===== src/rtl/reset_sequencer.sv =====
// Staged reset release after PLL lock; re-asserts on sw/wdt request or lock loss.
// Define RST_SEQ_CAUSE_EN to build the sticky reset-cause register.
module reset_sequencer #(
  parameter int NUM_STAGES  = 4,
  parameter int STAGE_DELAY = 16,
  parameter int MIN_ASSERT  = 32
) (
  input  logic                  clk,
  input  logic                  rst,
  input  logic                  pll_locked,
  input  logic                  sw_rst_req,
  input  logic                  wdt_rst_req,
  output logic [NUM_STAGES-1:0] rst_out,
  output logic                  seq_done,
  output logic [1:0]            rst_cause
);

  localparam int DW = $clog2(STAGE_DELAY + 1);
  localparam int AW = $clog2(MIN_ASSERT + 1);
  localparam int SW = $clog2(NUM_STAGES);

  localparam logic [DW-1:0] D_LAST = DW'(STAGE_DELAY - 1);
  localparam logic [AW-1:0] A_LAST = AW'(MIN_ASSERT - 1);
  localparam logic [SW-1:0] S_LAST = SW'(NUM_STAGES - 1);

  typedef enum logic [1:0] {
    WAIT_LOCK,
    RELEASE,
    RUN,
    ASSERT
  } state_t;

  state_t                state_q, state_d;
  logic [DW-1:0]         dcnt_q, dcnt_d;
  logic [AW-1:0]         acnt_q, acnt_d;
  logic [SW-1:0]         stg_q, stg_d;
  logic [NUM_STAGES-1:0] ro_q, ro_d;
  logic                  done_q, done_d;
  logic                  abort;

  assign abort = wdt_rst_req | sw_rst_req | ~pll_locked;

  always_comb begin
    state_d = state_q;
    dcnt_d  = dcnt_q;
    acnt_d  = acnt_q;
    stg_d   = stg_q;
    ro_d    = ro_q;
    done_d  = done_q;
    unique case (state_q)
      WAIT_LOCK: begin
        ro_d   = '1;
        done_d = 1'b0;
        if (pll_locked) begin
          state_d = RELEASE;
          dcnt_d  = '0;
          stg_d   = '0;
        end
      end
      RELEASE: begin
        if (abort) begin
          state_d = ASSERT;
        end else if (dcnt_q == D_LAST) begin
          dcnt_d      = '0;
          ro_d[stg_q] = 1'b0;
          if (stg_q == S_LAST) begin
            state_d = RUN;
            done_d  = 1'b1;
            stg_d   = '0;
          end else begin
            stg_d = stg_q + SW'(1);
          end
        end else begin
          dcnt_d = dcnt_q + DW'(1);
        end
      end
      RUN: begin
        if (abort) state_d = ASSERT;
      end
      ASSERT: begin
        if (abort) begin
          acnt_d = '0;
        end else if (acnt_q == A_LAST) begin
          state_d = WAIT_LOCK;
          acnt_d  = '0;
        end else begin
          acnt_d = acnt_q + AW'(1);
        end
      end
      default: state_d = WAIT_LOCK;
    endcase
    // Any abort re-asserts every stage at once, whatever was released.
    if (abort && state_q != WAIT_LOCK) begin
      state_d = ASSERT;
      ro_d    = '1;
      done_d  = 1'b0;
      acnt_d  = '0;
      dcnt_d  = '0;
      stg_d   = '0;
    end
  end

  always_ff @(posedge clk) begin
    if (rst) begin
      state_q <= WAIT_LOCK;
      dcnt_q  <= '0;
      acnt_q  <= '0;
      stg_q   <= '0;
      ro_q    <= '1;
      done_q  <= 1'b0;
    end else begin
      state_q <= state_d;
      dcnt_q  <= dcnt_d;
      acnt_q  <= acnt_d;
      stg_q   <= stg_d;
      ro_q    <= ro_d;
      done_q  <= done_d;
    end
  end

  assign rst_out  = ro_q;
  assign seq_done = done_q;

`ifdef RST_SEQ_CAUSE_EN
  logic [1:0] cause_q, cause_d;

  always_comb begin
    cause_d = cause_q;
    if (abort && state_q != WAIT_LOCK) begin
      if (!pll_locked)     cause_d = 2'd3;
      else if (wdt_rst_req) cause_d = 2'd2;
      else                 cause_d = 2'd1;
    end
  end

  always_ff @(posedge clk) begin
    if (rst) cause_q <= 2'd0;
    else     cause_q <= cause_d;
  end

  assign rst_cause = cause_q;
`else
  assign rst_cause = 2'b00;
`endif

endmodule


===== config.mk =====
export PLATFORM = ihp-sg13g2
export DESIGN_NAME = reset_sequencer
export DESIGN_NICKNAME = d
export VERILOG_FILES = /design/src/rtl/reset_sequencer.sv
export SDC_FILE = /design/constraint.sdc
export NUM_CORES = 1
export LEC_CHECK = 0
export BUFFER_PORTS_ARGS = -buffer_cell sg13g2_buf_1
export CAP_MARGIN = 20
export CORE_ASPECT_RATIO = 1.1
export CORE_UTILIZATION = 37
export DETAILED_ROUTE_END_ITERATION = 8
export HOLD_SLACK_MARGIN = 0.15
export PLACE_DENSITY_LB_ADDON = 0.05
export REMOVE_ABC_BUFFERS = 1
export SYNTH_ARGS = -nofsm -noshare
export SYNTH_HDL_FRONTEND = slang
export SYNTH_SLANG_ARGS = --single-unit

===== constraint.sdc =====
create_clock -name clk -period 3.3 [get_ports clk]
set_input_delay 0.825 -clock clk [delete_from_list [all_inputs] [get_ports clk]]
set_output_delay 0.825 -clock clk [all_outputs]
set_load 0.05 [all_outputs]

## Word level (Yosys, flattened, before mapping)

Index checks and enable logic that the tools add are counted.

| word-level totals | value |
|---|---|
| logic and storage cells | 72 |
| output and inout port bits | 7 |
| input port bits | 5 |
| register bits | 20 |

| cells by class | value |
|---|---|
| add/subtract/negate cells | 3 |
| order comparisons | 2 |
| bitwise operators | 5 |
| mux-type cells | 29 |
| reductions and logical operators | 11 |
| eq/ne operators | 16 |

Operators by type and width:

| kind | count |
|---|---|
| $mux W2 | 12 |
| $mux W5 | 3 |
| $mux W6 | 2 |
| $ne A3 B3 Y1 const B | 4 |
| $pmux W5 S2 | 1 |
| $mux W4 | 2 |
| $ne A2 B2 Y1 const B | 4 |
| $ne A4 B4 Y1 const B | 2 |
| $pmux W2 S4 | 1 |
| $pmux W4 S2 | 1 |
| $reduce_and A4 Y1 | 2 |
| $add A6 B1 Y6 const B | 1 |
| $eq A2 B2 Y1 const B | 3 |
| $eq A6 B5 Y1 const B | 1 |
| $reduce_and A3 Y1 | 2 |
| $reduce_and A6 Y1 | 1 |
| $add A5 B1 Y5 const B | 1 |
| $eq A5 B4 Y1 const B | 1 |
| $and A4 B4 Y4 | 1 |
| $mux W1 | 4 |
| $not A4 Y4 | 1 |
| $pmux W2 S2 | 1 |
| $reduce_bool A2 Y1 | 2 |
| $lt A2 B3 Y1 const B | 1 |
| other kinds (10) | 12 |

## Longest topological paths before layout

Gate-level depths: netlist (run 1).

| logic depth | value |
|---|---|
| word-level depth | 9 |
| gate-level depth with buffers | 5 |

## Worst setup path before layout (run 1)

Ideal clock, no wire load.

| timing path | value |
|---|---|
| kind | input-to-reg |
| from | input wdt_rst_req |
| to | register stg_q[1] |
| setup slack | 1.591 ns |
| path buffers | 1 |
| stages | 5 |
| arrival | 1.571 ns |
| data required time | 3.162 ns |
| cells stage by stage | or2_1 buf_4 nor4_2 mux2_1 a221oi_1 |

| on the way | value |
|---|---|
| cells in the longest elaborated chain, start to end | 4 |
| elaborated cells between the ends (all ways) | 6 |
| those cells by class | eq/ne (1); bitwise (2); reduce/logical (3) |

Ends and longest elaborated chain:

| what | RTL line | RTL |
|---|---|---|
| start: declaration | 12 | `input logic wdt_rst_req,` |
| $or A1 B1 Y1 (*) (2 in a row) | 41 | `assign abort = wdt_rst_req \| sw_rst_req \| ~pll_locked;` |
| $ne A2 B2 Y1 (no line) or $logic_and A1 B1 Y1 (tied branches) | - |  |
| $reduce_and A4 Y1 (no line) or $reduce_or A2 Y1 (tied branches) | - |  |
| end signal: assignment | 115 | `stg_q <= stg_d;` |
| end: declaration | 36 | `logic [SW-1:0] stg_q, stg_d;` |

Mark *: on every way between the ends. The rest lies on a longest branch, timed or not.
A chain may end at the register's enable or synchronous reset.

## Final worst setup path (run 1)

| timing path | value |
|---|---|
| from | input pll_locked |
| to | register stg_q[0] |

| on the way | value |
|---|---|
| cells in the longest elaborated chain, start to end | 4 |
| elaborated cells between the ends (all ways) | 7 |
| those cells by class | eq/ne (2); bitwise (2); reduce/logical (3) |

Ends and longest elaborated chain:

| what | RTL line | RTL |
|---|---|---|
| start: declaration | 10 | `input logic pll_locked,` |
| $not A1 Y1 | 41 |  |
| $or A1 B1 Y1 | 41 |  |
| $ne A2 B2 Y1 (no line) or $logic_and A1 B1 Y1 (tied branches) | - |  |
| $reduce_and A4 Y1 (no line) or $reduce_or A2 Y1 (tied branches) | - |  |

Several ways; a longest one is shown, not always the timed one.

==> results of run 1 <==
## worst max-delay path: stages
cell and delay (ns):
sg13g2_buf_1 0.13, sg13g2_inv_1 0.15, sg13g2_nor4_2 0.33, sg13g2_mux2_1 0.24
sg13g2_a221oi_1 0.11
## cells in the mapped netlist, types with 5 or more instances
library cell / instances
sg13g2_nor2_1: 7
sg13g2_nand3_1: 6
sg13g2_dfrbpq_1: 20
sg13g2_o21ai_1: 15
sg13g2_or2_1: 5
sg13g2_a221oi_1: 5
sg13g2_nand2_1: 11
sg13g2_inv_1: 10
sg13g2_nand2b_1: 5
sg13g2_a21oi_1: 5
sg13g2_nor3_1: 5
sg13g2_a21o_1: 6
## cells in the final DEF, fill, tap and decap left out, drive strengths merged, types with 5 or more instances in the layout
| master | instances |
|---|---|
| inv | 10 |
| or2 | 5 |
| a221oi | 5 |
| buf | 19 |
| o21ai | 15 |
| nand2 | 11 |
| nand2b | 5 |
| a21o | 6 |
| tiehi | 20 |
| nor3 | 5 |
| a21oi | 5 |
| dfrbpq | 20 |
| nand3 | 6 |
| nor2 | 8 |
## state kept, by name, summed over array words and instances, names as in the netlist
register,flops
acnt_q,6
dcnt_q,5
rst_out,4
state_q,2
stg_q,2
seq_done,1
## routing by layer
layer	vias up	routed length (um)	share of wire (%)
Metal2	447	1860	53
Metal4	0	51	1.5
Metal3	11	1570	45
Metal1	543	-	-
Metal5	-	0	0
## metrics by stage
step | std cells | hold WS (ns) | worst slack, ns
2_1_floorplan | 149 | 0.251 | 1.61
3_3_place_gp | 163 | 0.267 | 1.42
3_5_place_dp | 163 | 0.270 | 1.38
4_1_cts | 168 | 0.282 | 1.58
5_1_grt | 168 | 0.303 | 1.51
6_report | 168 | 0.279 | 1.57
## kinds of logic (layout without fill, tap and decap cells)
group,Yosys count,in the layout,share of synthesized area (%)
DFF,20,20,46.4
muxes,2,2,1.72
xor gates and xnor gates,2,2,1.38
buffers and inverters,15,29,5.33
other,2,22,0.688
AOI/OAI and AO/OA,35,35,17.7
and+or+nand+nor,58,58,26.7
## power by group through the flow
| stage | clock network, mW | registers, mW | logic (mW) |
|---|---|---|---|
| 2_1_floorplan | 0 | 0.330 | 0.0220 |
| 3_3_place_gp | 0 | 0.330 | 0.0332 |
| 3_5_place_dp | 0 | 0.330 | 0.0335 |
| 4_1_cts | 0.114 | 0.326 | 0.0335 |
| 5_1_grt | 0.124 | 0.327 | 0.0383 |
| 6_report | 0.108 | 0.327 | 0.0342 |
## worst max-delay path by stage
stage | end | slack, ns | cells after the start | from
2_1_floorplan | stg_q[1] | 1.61 | 4 | wdt_rst_req
3_3_place_gp | stg_q[1] | 1.42 | 5 | pll_locked
3_5_place_dp | stg_q[0] | 1.38 | 5 | pll_locked
4_1_cts | stg_q[0] | 1.58 | 5 | pll_locked
5_1_grt | stg_q[0] | 1.51 | 5 | pll_locked
6_report | stg_q[0] | 1.57 | 5 | pll_locked
## cell type report
type	count	area share, %
flip-flops and latches	20	41.3
inverters	10	2.30
clock buffers	5	3.06
tie cells	22	6.73
repair buffers	14	4.28
multi-input cells	97	42.3
==> out/results.env, run 1 <==
REG2REG_DEPTH=6
SYNTH.YOSYS.SEQ_AREA_SHARE_PCT=46.4
MAX_CLOCK_FREQ_GHz=0.578
POST-ROUTE-PERIOD-UTIL_PCT=52.4
WIRE_LENGTH_OF_THE_FIRST_GLOBAL_ROUTING_PASS_UM=5700
VDD_DROP_MAX_uV=1240
TIMING.HOLD.WORST_ENDPOINT='dcnt_q[4]'
STATUS='finished, final reports clean'
FINAL_DESIGN_AREA_NO_FILL_SQ_UM=2370
GRT_MAX_DEGREE=9
CRIT-REG2REG-LAUNCH='state_q[0]'
SYNTH_SEQ_CELLS=20
RSZ_0062_RAISED_AFTER_GLOBAL_ROUTING='false'
HTREE_NUM_LEVELS=2
CRITPATHREQUIREDTIME_NS=3.35
NNETSFINAL=175
FLOORPLAN.DIE_AREA_SQ_UM=12200
CLOCK_BUFFER_COUNT_FROM_CTS=5
ROWS=20
CLK_LATENCY_NS=0.19
SYNTH_CELLS=134
TIMING.SETUP.TNS_NS=0
SYNTHDOMINANTCELLAREASHARE_PCT=46.4
TIMING.MAX_SLEW.REL_SLACK_PCT=87.0
GLOBALROUTEMETAL3UTIL_PCT=7.33
SYNTHFLOPTYPE='sg13g2_dfrbpq_1'
TIMING.CLOCK.SKEW_NS=0.00390
DESIGN.CORE.AREA_SQ_UM=5410
GRT.TOTAL_USAGE_PCT=4.34
FINAL-MAX-SLEW-VIOLATION-COUNT=0
ANTENNA-DIODE-COUNT=0
POST_DETAILED_ROUTE_VIA_TO_CELL_RATIO=5.96
SYNTHTOLAYOUTAREAGROWTH_PCT=12.4
POWER.INTERNAL_mW=0.389
FANOUT_VIOLATIONS=0
CTS_REPAIR_RESIZE_COUNT=0
WORSTSETUPENDPOINTTYPE='flip-flop'
GRT_UTIL_METAL2_PCT=10.4
WIRELENGTH_UM=3480
R2R_END='dcnt_q[0]'
REMAINING_DRC_ERRORS=0
HOLDBUFCOUNTCTS=0
GLOBAL_ROUTE.OVERFLOW_TOTAL=0
DPL.HPWL_UM=2730
NET-SWITCHING-POWER_mW=0.0797
PIN_COUNT=12
DRT-PASS1-ITER-COUNT=4
SYNTH.AVG_CELL_AREA_SQ_UM=15.7
PLACE_AREA_SQ_UM=2300
POWER_FRAC_SEQ_PCT=69.7
SYNTHTOPCELLSBYAREA='sg13g2_dfrbpq_1 (46%), sg13g2_o21ai_1 (6.4%), sg13g2_nand2_1 (3.8%)'
CRITICAL_PATH.STARTPOINT_TYPE='input port'
HOLDPATHSTAGES=2
SEQ_AREA_SQ_UM=980
LAYOUT-DRIVE-GT1-SHARE_PCT=4.76
CP_DATA_ARRIVAL_TIME_NS=1.78
TOTALPOWERFINAL_mW=0.469
COUNT_OF_FILLER_CELLS_INSERTED_IN_THE_LAYOUT=353
CELL_TAKING_THE_MOST_AREA_AFTER_SYNTHESIS='sg13g2_dfrbpq_1'
LAYOUT_MIN_CYCLE_TIME_NS=1.73
WORST_PIN_SLEW_NS=0.326
CLK_PATH_BUF_DEPTH=2
WORSTSETUPPATHTYPE='in -> reg'
P_LEAK_nW=192
ROUTED-VIA-COUNT=1001
TOP_USAGE_LAYER_GRT='Metal2'
CLOCK_POWER_SHARE_PCT=23.0
CELL_AREA_AFTER_SYNTHESIS_SQ_UM=2110
START_UTIL_PCT=39.0
SWSHARE_PCT=17.0
HOLD_VIOL_FINAL=0
FIRST_GLOBAL_VIAS=997
DRTANTENNAVIOLNETS=0
WL_PER_CELL_UM=20.7
GP_CONGESTION=0.468
FINALCOREUTILIZATION_PCT=43.9
DIEHEIGHT_UM=114
GRT_USE_METAL4_PCT=0
CTS-ROOT-BUF='sg13g2_buf_4'
WORST_SETUP_HOLD_PATH_CLK_SLEW_NS=0.04
REPORT.FINAL.SETUP_VIOL=0
NUMBER_OF_SETUP_BUFFERS_ADDED_AFTER_CTS=0
DETAILEDROUTE.FIRSTITERATIONVIOLATIONS=81
TAPS=0
TIMING.HOLD.WORST.CLASS='reg -> reg'
NUMBER_OF_ANTENNA_VIOLATIONS_AT_THE_FIRST_CHECK_IN_GLOBAL_ROUTING=0
CLOCK_SINKS=20
SYNTH.DISTINCT_CELLS=31
BIGGEST_FANOUT_ALONG_THE_WORST_TIMING_PATH=8
MAX_CAP_VIOLATIONS=0
SYNTH.YOSYS.WARNINGS=1
POWER_FRAC_COMB_PCT=7.3
BUFFER_PORTS.INSERTED=9
POWER.DENSITY_CELL_AREA_nW_PER_UM2=198
HOLD_PATH_STARTPOINT='dcnt_q[4]'
R2R_SETUP_SLACK_NS=2.11
MULTI_INPUT_AREA_SQ_UM=1000
DIE_W_UM=107
TRITONCTS='done'
No activity file was read; power rests on OpenSTA's default activity.
==> inputs of run 2 (changes only) <==
--- a/config.mk
+++ b/config.mk
@@ -5,6 +5,7 @@
 export SDC_FILE = /design/constraint.sdc
 export NUM_CORES = 1
 export LEC_CHECK = 0
+export ABC_AREA = 1
 export BUFFER_PORTS_ARGS = -buffer_cell sg13g2_buf_1
 export CAP_MARGIN = 20
 export CORE_ASPECT_RATIO = 1.1
==> constraint.sdc (replaced) <==
create_clock -name clk -period 1.6 [get_ports clk]
set_input_delay 0.4 -clock clk [delete_from_list [all_inputs] [get_ports clk]]
set_output_delay 0.4 -clock clk [all_outputs]
set_load 0.05 [all_outputs]
==> run 2 against run 1 <==
  * Worst hold slack worse by 0.0082 ns
  * Power up 110%
  * Non-clock buffer count down 5
==> out/results.env, run 2 <==
VDD_DROP_MAX_uV=3710  # was 1240 uV
ROWS=19  # was 20
WORSTSETUPPATHTYPE='in -> reg'  # unchanged
GRT_MAX_DEGREE=9  # unchanged
P_LEAK_nW=170  # was 192 nW
TIMING.CRITICAL_PATH.CELLS='buf_1 > inv_4 > nor3_2 > inv_4 > nand2_2 > nand2_2 > inv_4 > o21ai_1 > nand2b_1 > nor2_1'  # was buf_1 > inv_1 > nor4_2 > mux2_1 > a221oi_1
FIN_WORST_HOLD_SLACK_NS=0.271  # was 0.279 ns
DPL.HPWL_UM=2220  # was 2730 um
START_UTIL_PCT=39.5  # was 39.0%
DIEHEIGHT_UM=111  # was 114 um
REPORT.FINAL.SETUP_VIOL=0  # unchanged
HTREE_NUM_LEVELS=2  # unchanged
TOTALPOWERFINAL_mW=1.00  # was 0.469 mW
LAYOUT_MIN_CYCLE_TIME_NS=1.17
SYNTH_CELLS=134  # unchanged
TIMING.HOLD.WORST.CLASS='reg -> reg'  # unchanged
BIGGEST_FANOUT_ALONG_THE_WORST_TIMING_PATH=8  # unchanged
GRT.TOTAL_USAGE_PCT=3.94  # was 4.34%
WL_PER_CELL_UM=16.9  # was 20.7 um
CLOCK_SINKS=20  # unchanged
CP_DATA_ARRIVAL_TIME_NS=1.24  # was 1.78 ns
WORST_SETUP_HOLD_PATH_CLK_SLEW_NS=0.04  # about the same
FIRST_GLOBAL_VIAS=898  # was 997
ROUTED-VIA-COUNT=853  # was 1001
SYNTHFLOPTYPE='sg13g2_dfrbpq_1'  # unchanged
ANTENNA-DIODE-COUNT=0  # unchanged
FINALCOREUTILIZATION_PCT=45.0  # was 43.9%
CPMAXSTAGEDELAYCELL='sg13g2_nor3_2'  # was sg13g2_nor4_2
SYNTHTOLAYOUTAREAGROWTH_PCT=13.8  # was 12.4%
SYNTH.YOSYS.WARNINGS=1  # unchanged
TIMING.SETUP.TNS_NS=0  # unchanged
NNETSFINAL=173  # was 175
NUMBER_OF_ANTENNA_VIOLATIONS_AT_THE_FIRST_CHECK_IN_GLOBAL_ROUTING=0  # unchanged
TIMING.MAX_SLEW.REL_SLACK_PCT=89.2  # was 87.0%
SYNTHDOMINANTCELLAREASHARE_PCT=50.3  # was 46.4%
CPMOSTUSEDCELL='sg13g2_inv_4'
SYNTH-SIMPLE-AREA-SHARE_PCT=28.6  # was 26.7%
DESIGN.CORE.AREA_SQ_UM=4930  # was 5410 sq um
NUMBER_OF_SETUP_BUFFERS_ADDED_AFTER_CTS=0  # unchanged
BUFFER_PORTS.INSERTED=9  # unchanged
FLOORPLAN.DIE_AREA_SQ_UM=11600  # was 12200 sq um
CRITICAL_PATH.STARTPOINT_TYPE='input port'  # unchanged
TIMING.CLOCK.SKEW_NS=0.00578  # was 0.00390 ns
TRITONCTS='done'  # unchanged
HOLDBUFCOUNTCTS=0  # unchanged
GP_CONGESTION=0.448  # was 0.468
SYNTH_SEQ_CELLS=20  # unchanged
LAYOUT-DRIVE-GT1-SHARE_PCT=13.9  # was 4.76%
CELL_AREA_AFTER_SYNTHESIS_SQ_UM=1950  # was 2110 sq um
NETLIST_TOP_CELLS_COUNT='sg13g2_dfrbpq_1 (20), sg13g2_nor2_1 (17), sg13g2_inv_1 (16)'  # was sg13g2_dfrbpq_1 (20), sg13g2_o21ai_1 (15), sg13g2_nand2_1 (11)
MAX_CLOCK_FREQ_GHz=0.852
SYNTH.AVG_CELL_AREA_SQ_UM=14.5  # was 15.7 sq um
DRT-PASS1-ITER-COUNT=4  # unchanged
GLOBAL_ROUTE.OVERFLOW_TOTAL=0  # unchanged
POST_DETAILED_ROUTE_VIA_TO_CELL_RATIO=5.14  # was 5.96
HOLD_VIOL_FINAL=0  # unchanged
SYNTH.YOSYS.SEQ_AREA_SHARE_PCT=50.3  # was 46.4%
SYNTH_COMB_AREA_LEADER='simple AND/OR/NAND/NOR gates'  # unchanged
SYNTHTOPCELLSBYAREA='sg13g2_dfrbpq_1 (50%), sg13g2_nor2_1 (6.3%), sg13g2_nand2_1 (5.6%)'  # was sg13g2_dfrbpq_1 (46%), sg13g2_o21ai_1 (6.4%), sg13g2_nand2_1 (3.8%)
SYNTH_XOR_AREA_SHARE_PCT=0.745  # was 1.38%
WORSTSETUPENDPOINTTYPE='flip-flop'  # unchanged
PIN_COUNT=12  # unchanged
CELL_TAKING_THE_MOST_AREA_AFTER_SYNTHESIS='sg13g2_dfrbpq_1'  # unchanged
SYNTH.DISTINCT_CELLS=23  # was 31
CLK_PATH_BUF_DEPTH=2  # unchanged
CTS-ROOT-BUF='sg13g2_buf_4'  # unchanged
CTS_REPAIR_RESIZE_COUNT=0  # unchanged
RSZ_0062_RAISED_AFTER_GLOBAL_ROUTING='false'  # unchanged
POST_SYNTH_MUX_AREA_SHARE_PCT=0  # was 1.72%
FINAL-MAX-SLEW-VIOLATION-COUNT=0  # unchanged
DETAILEDROUTE.FIRSTITERATIONVIOLATIONS=42  # was 81
POWER.DENSITY_CELL_AREA_nW_PER_UM2=452  # was 198 nW/um^2
TOP_REGISTER='acnt_q'  # unchanged
CRITPATHREQUIREDTIME_NS=1.67  # was 3.35 ns
SYNTH_COMPOUND_GATE_AREA_SHARE_PCT=11.4  # was 17.7%
FANOUT_VIOLATIONS=0  # unchanged
WIRELENGTH_UM=2810  # was 3480 um
CPPEAKSTAGEDELAY_NS=0.13  # was 0.33 ns
WORST_PIN_SLEW_NS=0.270  # was 0.326 ns
SYNTH_MOST_COMMON_CELL='sg13g2_dfrbpq_1'  # unchanged
MAX_CAP_VIOLATIONS=0  # unchanged
LARGEST_REG_FLOPS=6  # unchanged
CLOCK_BUFFER_COUNT_FROM_CTS=5  # unchanged
DRTANTENNAVIOLNETS=0  # unchanged
TAPS=0  # unchanged
REG2REG_DEPTH=8  # was 6
LEADING_CELL_TYPES_IN_THE_LAYOUT_FILL_AND_TAPS_EXCLUDED='sg13g2_dfrbpq_1 (20), sg13g2_tiehi (20), sg13g2_nor2_1 (17), sg13g2_inv_1 (16), sg13g2_nand2_1 (15)'  # was sg13g2_dfrbpq_1 (20), sg13g2_tiehi (20), sg13g2_o21ai_1 (15), sg13g2_buf_1 (14), sg13g2_nand2_1 (11)
REMAINING_DRC_ERRORS=0  # unchanged
HOLDPATHSTAGES=2  # unchanged
POST-ROUTE-PERIOD-UTIL_PCT=73.3
WIRE_LENGTH_OF_THE_FIRST_GLOBAL_ROUTING_PASS_UM=4940  # was 5700 um
DIE_W_UM=104  # was 107 um
CLK_LATENCY_NS=0.19  # about the same
STATUS='finished, final reports clean'  # unchanged
## run 2: changes by cell type in the layout (fill, tap and decap cells not counted), moves of 5 or more
cell and change:
sg13g2_nor2_1 +10, sg13g2_nand2_2 +8, sg13g2_o21ai_1 -7, sg13g2_inv_1 +6
sg13g2_a21o_1 -5, sg13g2_a21oi_1 +5, sg13g2_a221oi_1 -5, sg13g2_buf_1 -5
sg13g2_nor2b_1 +5, sg13g2_or2_1 -5
## run 2: power by group
part	switching (mW)	internal, mW	total [mW]
clock	0.111	0.115	0.226
sequential	0.00680	0.673	0.680
combinational	0.0700	0.0274	0.0975
total	0.188	0.815	1.00
## run 2: final cells by class
class                   count  area (sq um)
repair buffers              9          65.3
multi-input cells          88           795
tie cells                  22           160
flip-flops and latches     20           980
inverters                  22           145
fillers                   332          2710
clock buffers               5          72.6
## run 2: critical path: cells and delay by family
kind | cells | cell delay, ns
buf+inv | 4 | 0.27
compound gates | 1 | 0.09
simple gates | 5 | 0.47
## run 2: path summary, 6_finish.rpt
check | from | to | slack, ns
max reg2reg | state_q[1] | dcnt_q[4] | 0.51
min | dcnt_q[4] | dcnt_q[4] | 0.27
min reg2reg | dcnt_q[4] | dcnt_q[4] | 0.27
max | pll_locked | dcnt_q[4] | 0.43
## run 2: metrics by stage
| step | instance area, sq um | instances | setup WS (ns) |
|---|---|---|---|
| floorplan | 2080 | 152 | 0.483 |
| global placement | 2140 | 161 | 0.236 |
| detailed placement | 2140 | 161 | 0.213 |
| CTS | 2220 | 166 | 0.410 |
| global route | 2220 | 166 | 0.320 |
| finish | 2220 | 166 | 0.427 |
## run 2: kinds of logic after synthesis
group | after synthesis
buffers and inverters | 24
AND/OR/NAND/NOR | 64
flip-flops | 20
other | 2
AO/OA/AOI/OAI | 23
XOR/XNOR | 1
## run 2: routing by layer
layer | track usage (%) | wire length [um]
Metal5 | 0 | 0
Metal4 | 0 | 33
Metal3 | 6.27 | 1200
Metal2 | 9.94 | 1570
==> inputs of run 3 (changes only) <==
--- a/config.mk
+++ b/config.mk
@@ -5,7 +5,7 @@
 export SDC_FILE = /design/constraint.sdc
 export NUM_CORES = 1
 export LEC_CHECK = 0
-export ABC_AREA = 1
+export ABC_AREA = 0
 export BUFFER_PORTS_ARGS = -buffer_cell sg13g2_buf_1
 export CAP_MARGIN = 20
 export CORE_ASPECT_RATIO = 1.1
==> constraint.sdc (replaced) <==
create_clock -name clk -period 1 [get_ports clk]
set_input_delay 0.25 -clock clk [delete_from_list [all_inputs] [get_ports clk]]
set_output_delay 0.25 -clock clk [all_outputs]
set_load 0.05 [all_outputs]
==> run 3 against run 2 <==
  * Die area up 5.6%
  * Clock power up 58%
  * Sequential power grew 59%
  * Critical path depth down 6
  * Register-to-register slack worse by 0.51 ns
  * Power up 60%
  * Via count grew 31%
  * Global-route usage rose by 1.1 points
  * Worst hold slack better by 0.0073 ns
  * Critical path type is now reg -> reg
  * Critical endpoint is now stg_q[0]
  * Largest cell class is now multi-input gates
  * Largest power group unchanged
==> out/results.env, run 3 (synthesis gave the netlist of run 1 again) <==
DESIGN.CORE.AREA_SQ_UM=5410  # was 4930 sq um
MAX_CAP_VIOLATIONS=0  # unchanged
TIMING.MAX_SLEW.REL_SLACK_PCT=91.2  # was 89.2%
PIN_COUNT=12  # unchanged
GLOBAL_ROUTE.OVERFLOW_TOTAL=0  # unchanged
TIMING.CLOCK.SKEW_NS=0.00238  # was 0.00578 ns
LARGEST_REG_FLOPS=6  # unchanged
WORSTSETUPENDPOINTTYPE='flip-flop'  # unchanged
MAX_CLOCK_FREQ_GHz=1.00
FINAL_DESIGN_AREA_NO_FILL_SQ_UM=2670  # was 2220 sq um
CTS-ROOT-BUF='sg13g2_buf_4'  # unchanged
GRT.TOTAL_USAGE_PCT=5.08  # was 3.94%
POWER_FRAC_SEQ_PCT=67.1  # was 67.8%
POST-ROUTE-WORST-SETUP-SLACK_NS=0.00169  # was 0.427 ns
LAYOUT-DRIVE-GT1-SHARE_PCT=11.6  # was 13.9%
WORST_SETUP_HOLD_PATH_CLK_SLEW_NS=0.04  # about the same
LEADING_CELL_TYPES_IN_THE_LAYOUT_FILL_AND_TAPS_EXCLUDED='sg13g2_buf_1 (32), sg13g2_tiehi (20), sg13g2_dfrbpq_1 (19), sg13g2_o21ai_1 (15), sg13g2_nand2_1 (11)'  # was sg13g2_dfrbpq_1 (20), sg13g2_tiehi (20), sg13g2_nor2_1 (17), sg13g2_inv_1 (16), sg13g2_nand2_1 (15)
COUNT_OF_FILLER_CELLS_INSERTED_IN_THE_LAYOUT=350  # was 332
VDD_DROP_MAX_uV=5570  # was 3710 uV
ANTENNA-DIODE-COUNT=0  # unchanged
CPMAXSTAGEDELAYCELL='sg13g2_nor4_2'  # was sg13g2_nor3_2
DRTANTENNAVIOLNETS=0  # unchanged
WL_PER_CELL_UM=20.4  # was 16.9 um
HTREE_NUM_LEVELS=2  # unchanged
CLOCK_SINKS=20  # unchanged
GRT_MAX_DEGREE=9  # unchanged
CLK_LATENCY_NS=0.19  # about the same
WORSTSETUPPATHTYPE='reg -> reg'  # was in -> reg
CPPEAKSTAGEDELAY_NS=0.21  # was 0.13 ns
POWER.INTERNAL_mW=1.32  # was 0.815 mW
TIMING.CRITICAL_PATH.CELLS='nand2_1 > nor4_2 > mux2_1 > a221oi_1'  # was buf_1 > inv_4 > nor3_2 > inv_4 > nand2_2 > nand2_2 > inv_4 > o21ai_1 > nand2b_1 > nor2_1
TIMING.HOLD.WORST.CLASS='reg -> reg'  # unchanged
PLACE_WORST_SETUP_SLACK_NS=-0.148  # was 0.213 ns
PATH_DELAY_FAMILY='simple AND/OR/NAND/NOR gates'  # unchanged
POST-ROUTE-PERIOD-UTIL_PCT=99.8
FIN_WORST_HOLD_SLACK_NS=0.279  # was 0.271 ns
FANOUT_VIOLATIONS=0  # unchanged
CP_DATA_ARRIVAL_TIME_NS=1.04  # was 1.24 ns
DETAILEDROUTE.FIRSTITERATIONVIOLATIONS=58  # was 42
FINAL_COMMON_CELL='sg13g2_buf_1'
TOTALPOWERFINAL_mW=1.60  # was 1.00 mW
SYNTHTOLAYOUTAREAGROWTH_PCT=26.6  # was 13.8%
HOLDBUFCOUNTCTS=0  # unchanged
FIRST_GLOBAL_VIAS=1137  # was 898
ROUTED-WL-METAL3_UM=1620  # was 1200 um
INSTANCES_NO_FILL=198  # was 166
WL_METAL2_UM=2360  # was 1570 um
CRITICAL_PATH_BUF_INV_COUNT=0  # was 4
MULTI_INPUT_AREA_SQ_UM=1020  # was 795 sq um
DPL.HPWL_UM=3240  # was 2220 um
DIEHEIGHT_UM=114  # was 111 um
POST_DETAILED_ROUTE_VIA_TO_CELL_RATIO=5.66  # was 5.14
CRITPATHREQUIREDTIME_NS=1.05  # was 1.67 ns
DIE_W_UM=107  # was 104 um
START_UTIL_PCT=39.0  # was 39.5%
ROWS=20  # was 19
P_LEAK_nW=176  # was 170 nW
WORST_PIN_SLEW_NS=0.221  # was 0.270 ns
FINALCOREUTILIZATION_PCT=49.4  # was 45.0%
PLACE_AREA_SQ_UM=2560  # was 2140 sq um
CRITICAL_PATH.STARTPOINT_TYPE='flip-flop'  # was input port
GP_CONGESTION=0.469  # was 0.448
TIMING.SETUP.TNS_NS=0  # unchanged
POWER.DENSITY_CELL_AREA_nW_PER_UM2=600  # was 452 nW/um^2
NUMBER_OF_ANTENNA_VIOLATIONS_AT_THE_FIRST_CHECK_IN_GLOBAL_ROUTING=0  # unchanged
BUFFER_PORTS.INSERTED=9  # unchanged
PLACEDCELLCOUNT=191  # was 161
NET-SWITCHING-POWER_mW=0.281  # was 0.188 mW
BIGGEST_FANOUT_ALONG_THE_WORST_TIMING_PATH=3  # was 8
CLOCK_POWER_SHARE_PCT=22.4  # was 22.5%
TAPS=0  # unchanged
HOLD_VIOL_FINAL=0  # unchanged
CLOCK_BUFFER_COUNT_FROM_CTS=5  # unchanged
CLK_PATH_BUF_DEPTH=2  # unchanged
STATUS='finished, final reports clean'  # unchanged
METAL4ROUTEDLENGTH_UM=50  # was 33 um
REMAINING_DRC_ERRORS=0  # unchanged
TOP_REGISTER='acnt_q'  # unchanged
TRITONCTS='done'  # unchanged
LAYOUT_MIN_CYCLE_TIME_NS=0.998
POWER_FRAC_COMB_PCT=10.5  # was 9.7%
REPORT.FINAL.SETUP_VIOL=0  # unchanged
SWSHARE_PCT=17.5  # was 18.7%
NNETSFINAL=205  # was 173
FLOORPLAN.DIE_AREA_SQ_UM=12200  # was 11600 sq um
SEQ_AREA_SQ_UM=982  # was 980 sq um
ROUTED-VIA-COUNT=1120  # was 853
WIRE_LENGTH_OF_THE_FIRST_GLOBAL_ROUTING_PASS_UM=6630  # was 4940 um
DRT-PASS1-ITER-COUNT=4  # unchanged
FINAL-MAX-SLEW-VIOLATION-COUNT=0  # unchanged
RSZ_0062_RAISED_AFTER_GLOBAL_ROUTING='true'  # was false
WIRELENGTH_UM=4040  # was 2810 um
[run 3: cell count changes in the layout (fill, tap and decap cells not counted), moves of 4 or more]
| cell | before | now |
|---|---|---|
| sg13g2_a21o_1 | 1 | 6 |
| sg13g2_a21oi_1 | 10 | 5 |
| sg13g2_a221oi_1 | 0 | 5 |
| sg13g2_buf_1 | 9 | 32 |
| sg13g2_buf_2 | 0 | 8 |
| sg13g2_inv_1 | 16 | 10 |
| sg13g2_inv_4 | 4 | 0 |
| sg13g2_nand2_1 | 15 | 11 |
| sg13g2_nand2_2 | 8 | 0 |
| sg13g2_nor2_1 | 17 | 7 |
| sg13g2_nor2b_1 | 6 | 1 |
| sg13g2_o21ai_1 | 8 | 15 |
| sg13g2_or2_1 | 0 | 5 |
| sg13g2_or4_1 | 0 | 4 |
[run 3: layout make-up]
cell class                 instances  area share, %
multi-input combinational         97           38.2
sequential                        20           36.8
timing repair buffer              44           14.3
tie                               22           5.98
clock buffer                       5           2.72
inverter                          10           2.04
[run 3: layer usage]
metal / track usage [%] / share of wire (%) / vias to the layer above
Metal5: 0 / 0 / -
Metal4: 0 / 1.2 / 0
Metal3: 7.64 / 40 / 13
Metal2: 13.4 / 59 / 502
Metal1: - / - / 605
[run 3: worst register-to-register path, delay by kind of cell, from the launching register on]
family	cells	stage delay (ns)
AND/OR/NAND/NOR	2	0.32
multiplexers	1	0.21
flip-flops	1	0.20
AO/OA/AOI/OAI	1	0.13
[run 3: repair_timing]
item	4_1_cts	5_1_grt
gates cloned	0	0
resized for setup	1	4
endpoints found under the setup margin	3	12
setup buffers	0	2
pin swaps	0	10
[run 3: final timing paths]
path	start	end	slack, ns	cells after the start
setup / recovery	dcnt_q[3]	stg_q[0]	0.002	4
hold / removal	dcnt_q[4]	dcnt_q[4]	0.28	2
setup reg to reg	dcnt_q[3]	stg_q[0]	0.002	4
hold reg to reg	dcnt_q[4]	dcnt_q[4]	0.28	2
[run 3: power groups by stage]
stage | Clock [mW] | Sequential (mW) | Combinational (mW)
floorplan | 0 | 1.09 | 0.0725
CTS | 0.377 | 1.07 | 0.161
detailed placement | 0 | 1.09 | 0.161
global placement | 0 | 1.09 | 0.158
finish | 0.358 | 1.08 | 0.169
global route | 0.405 | 1.07 | 0.186
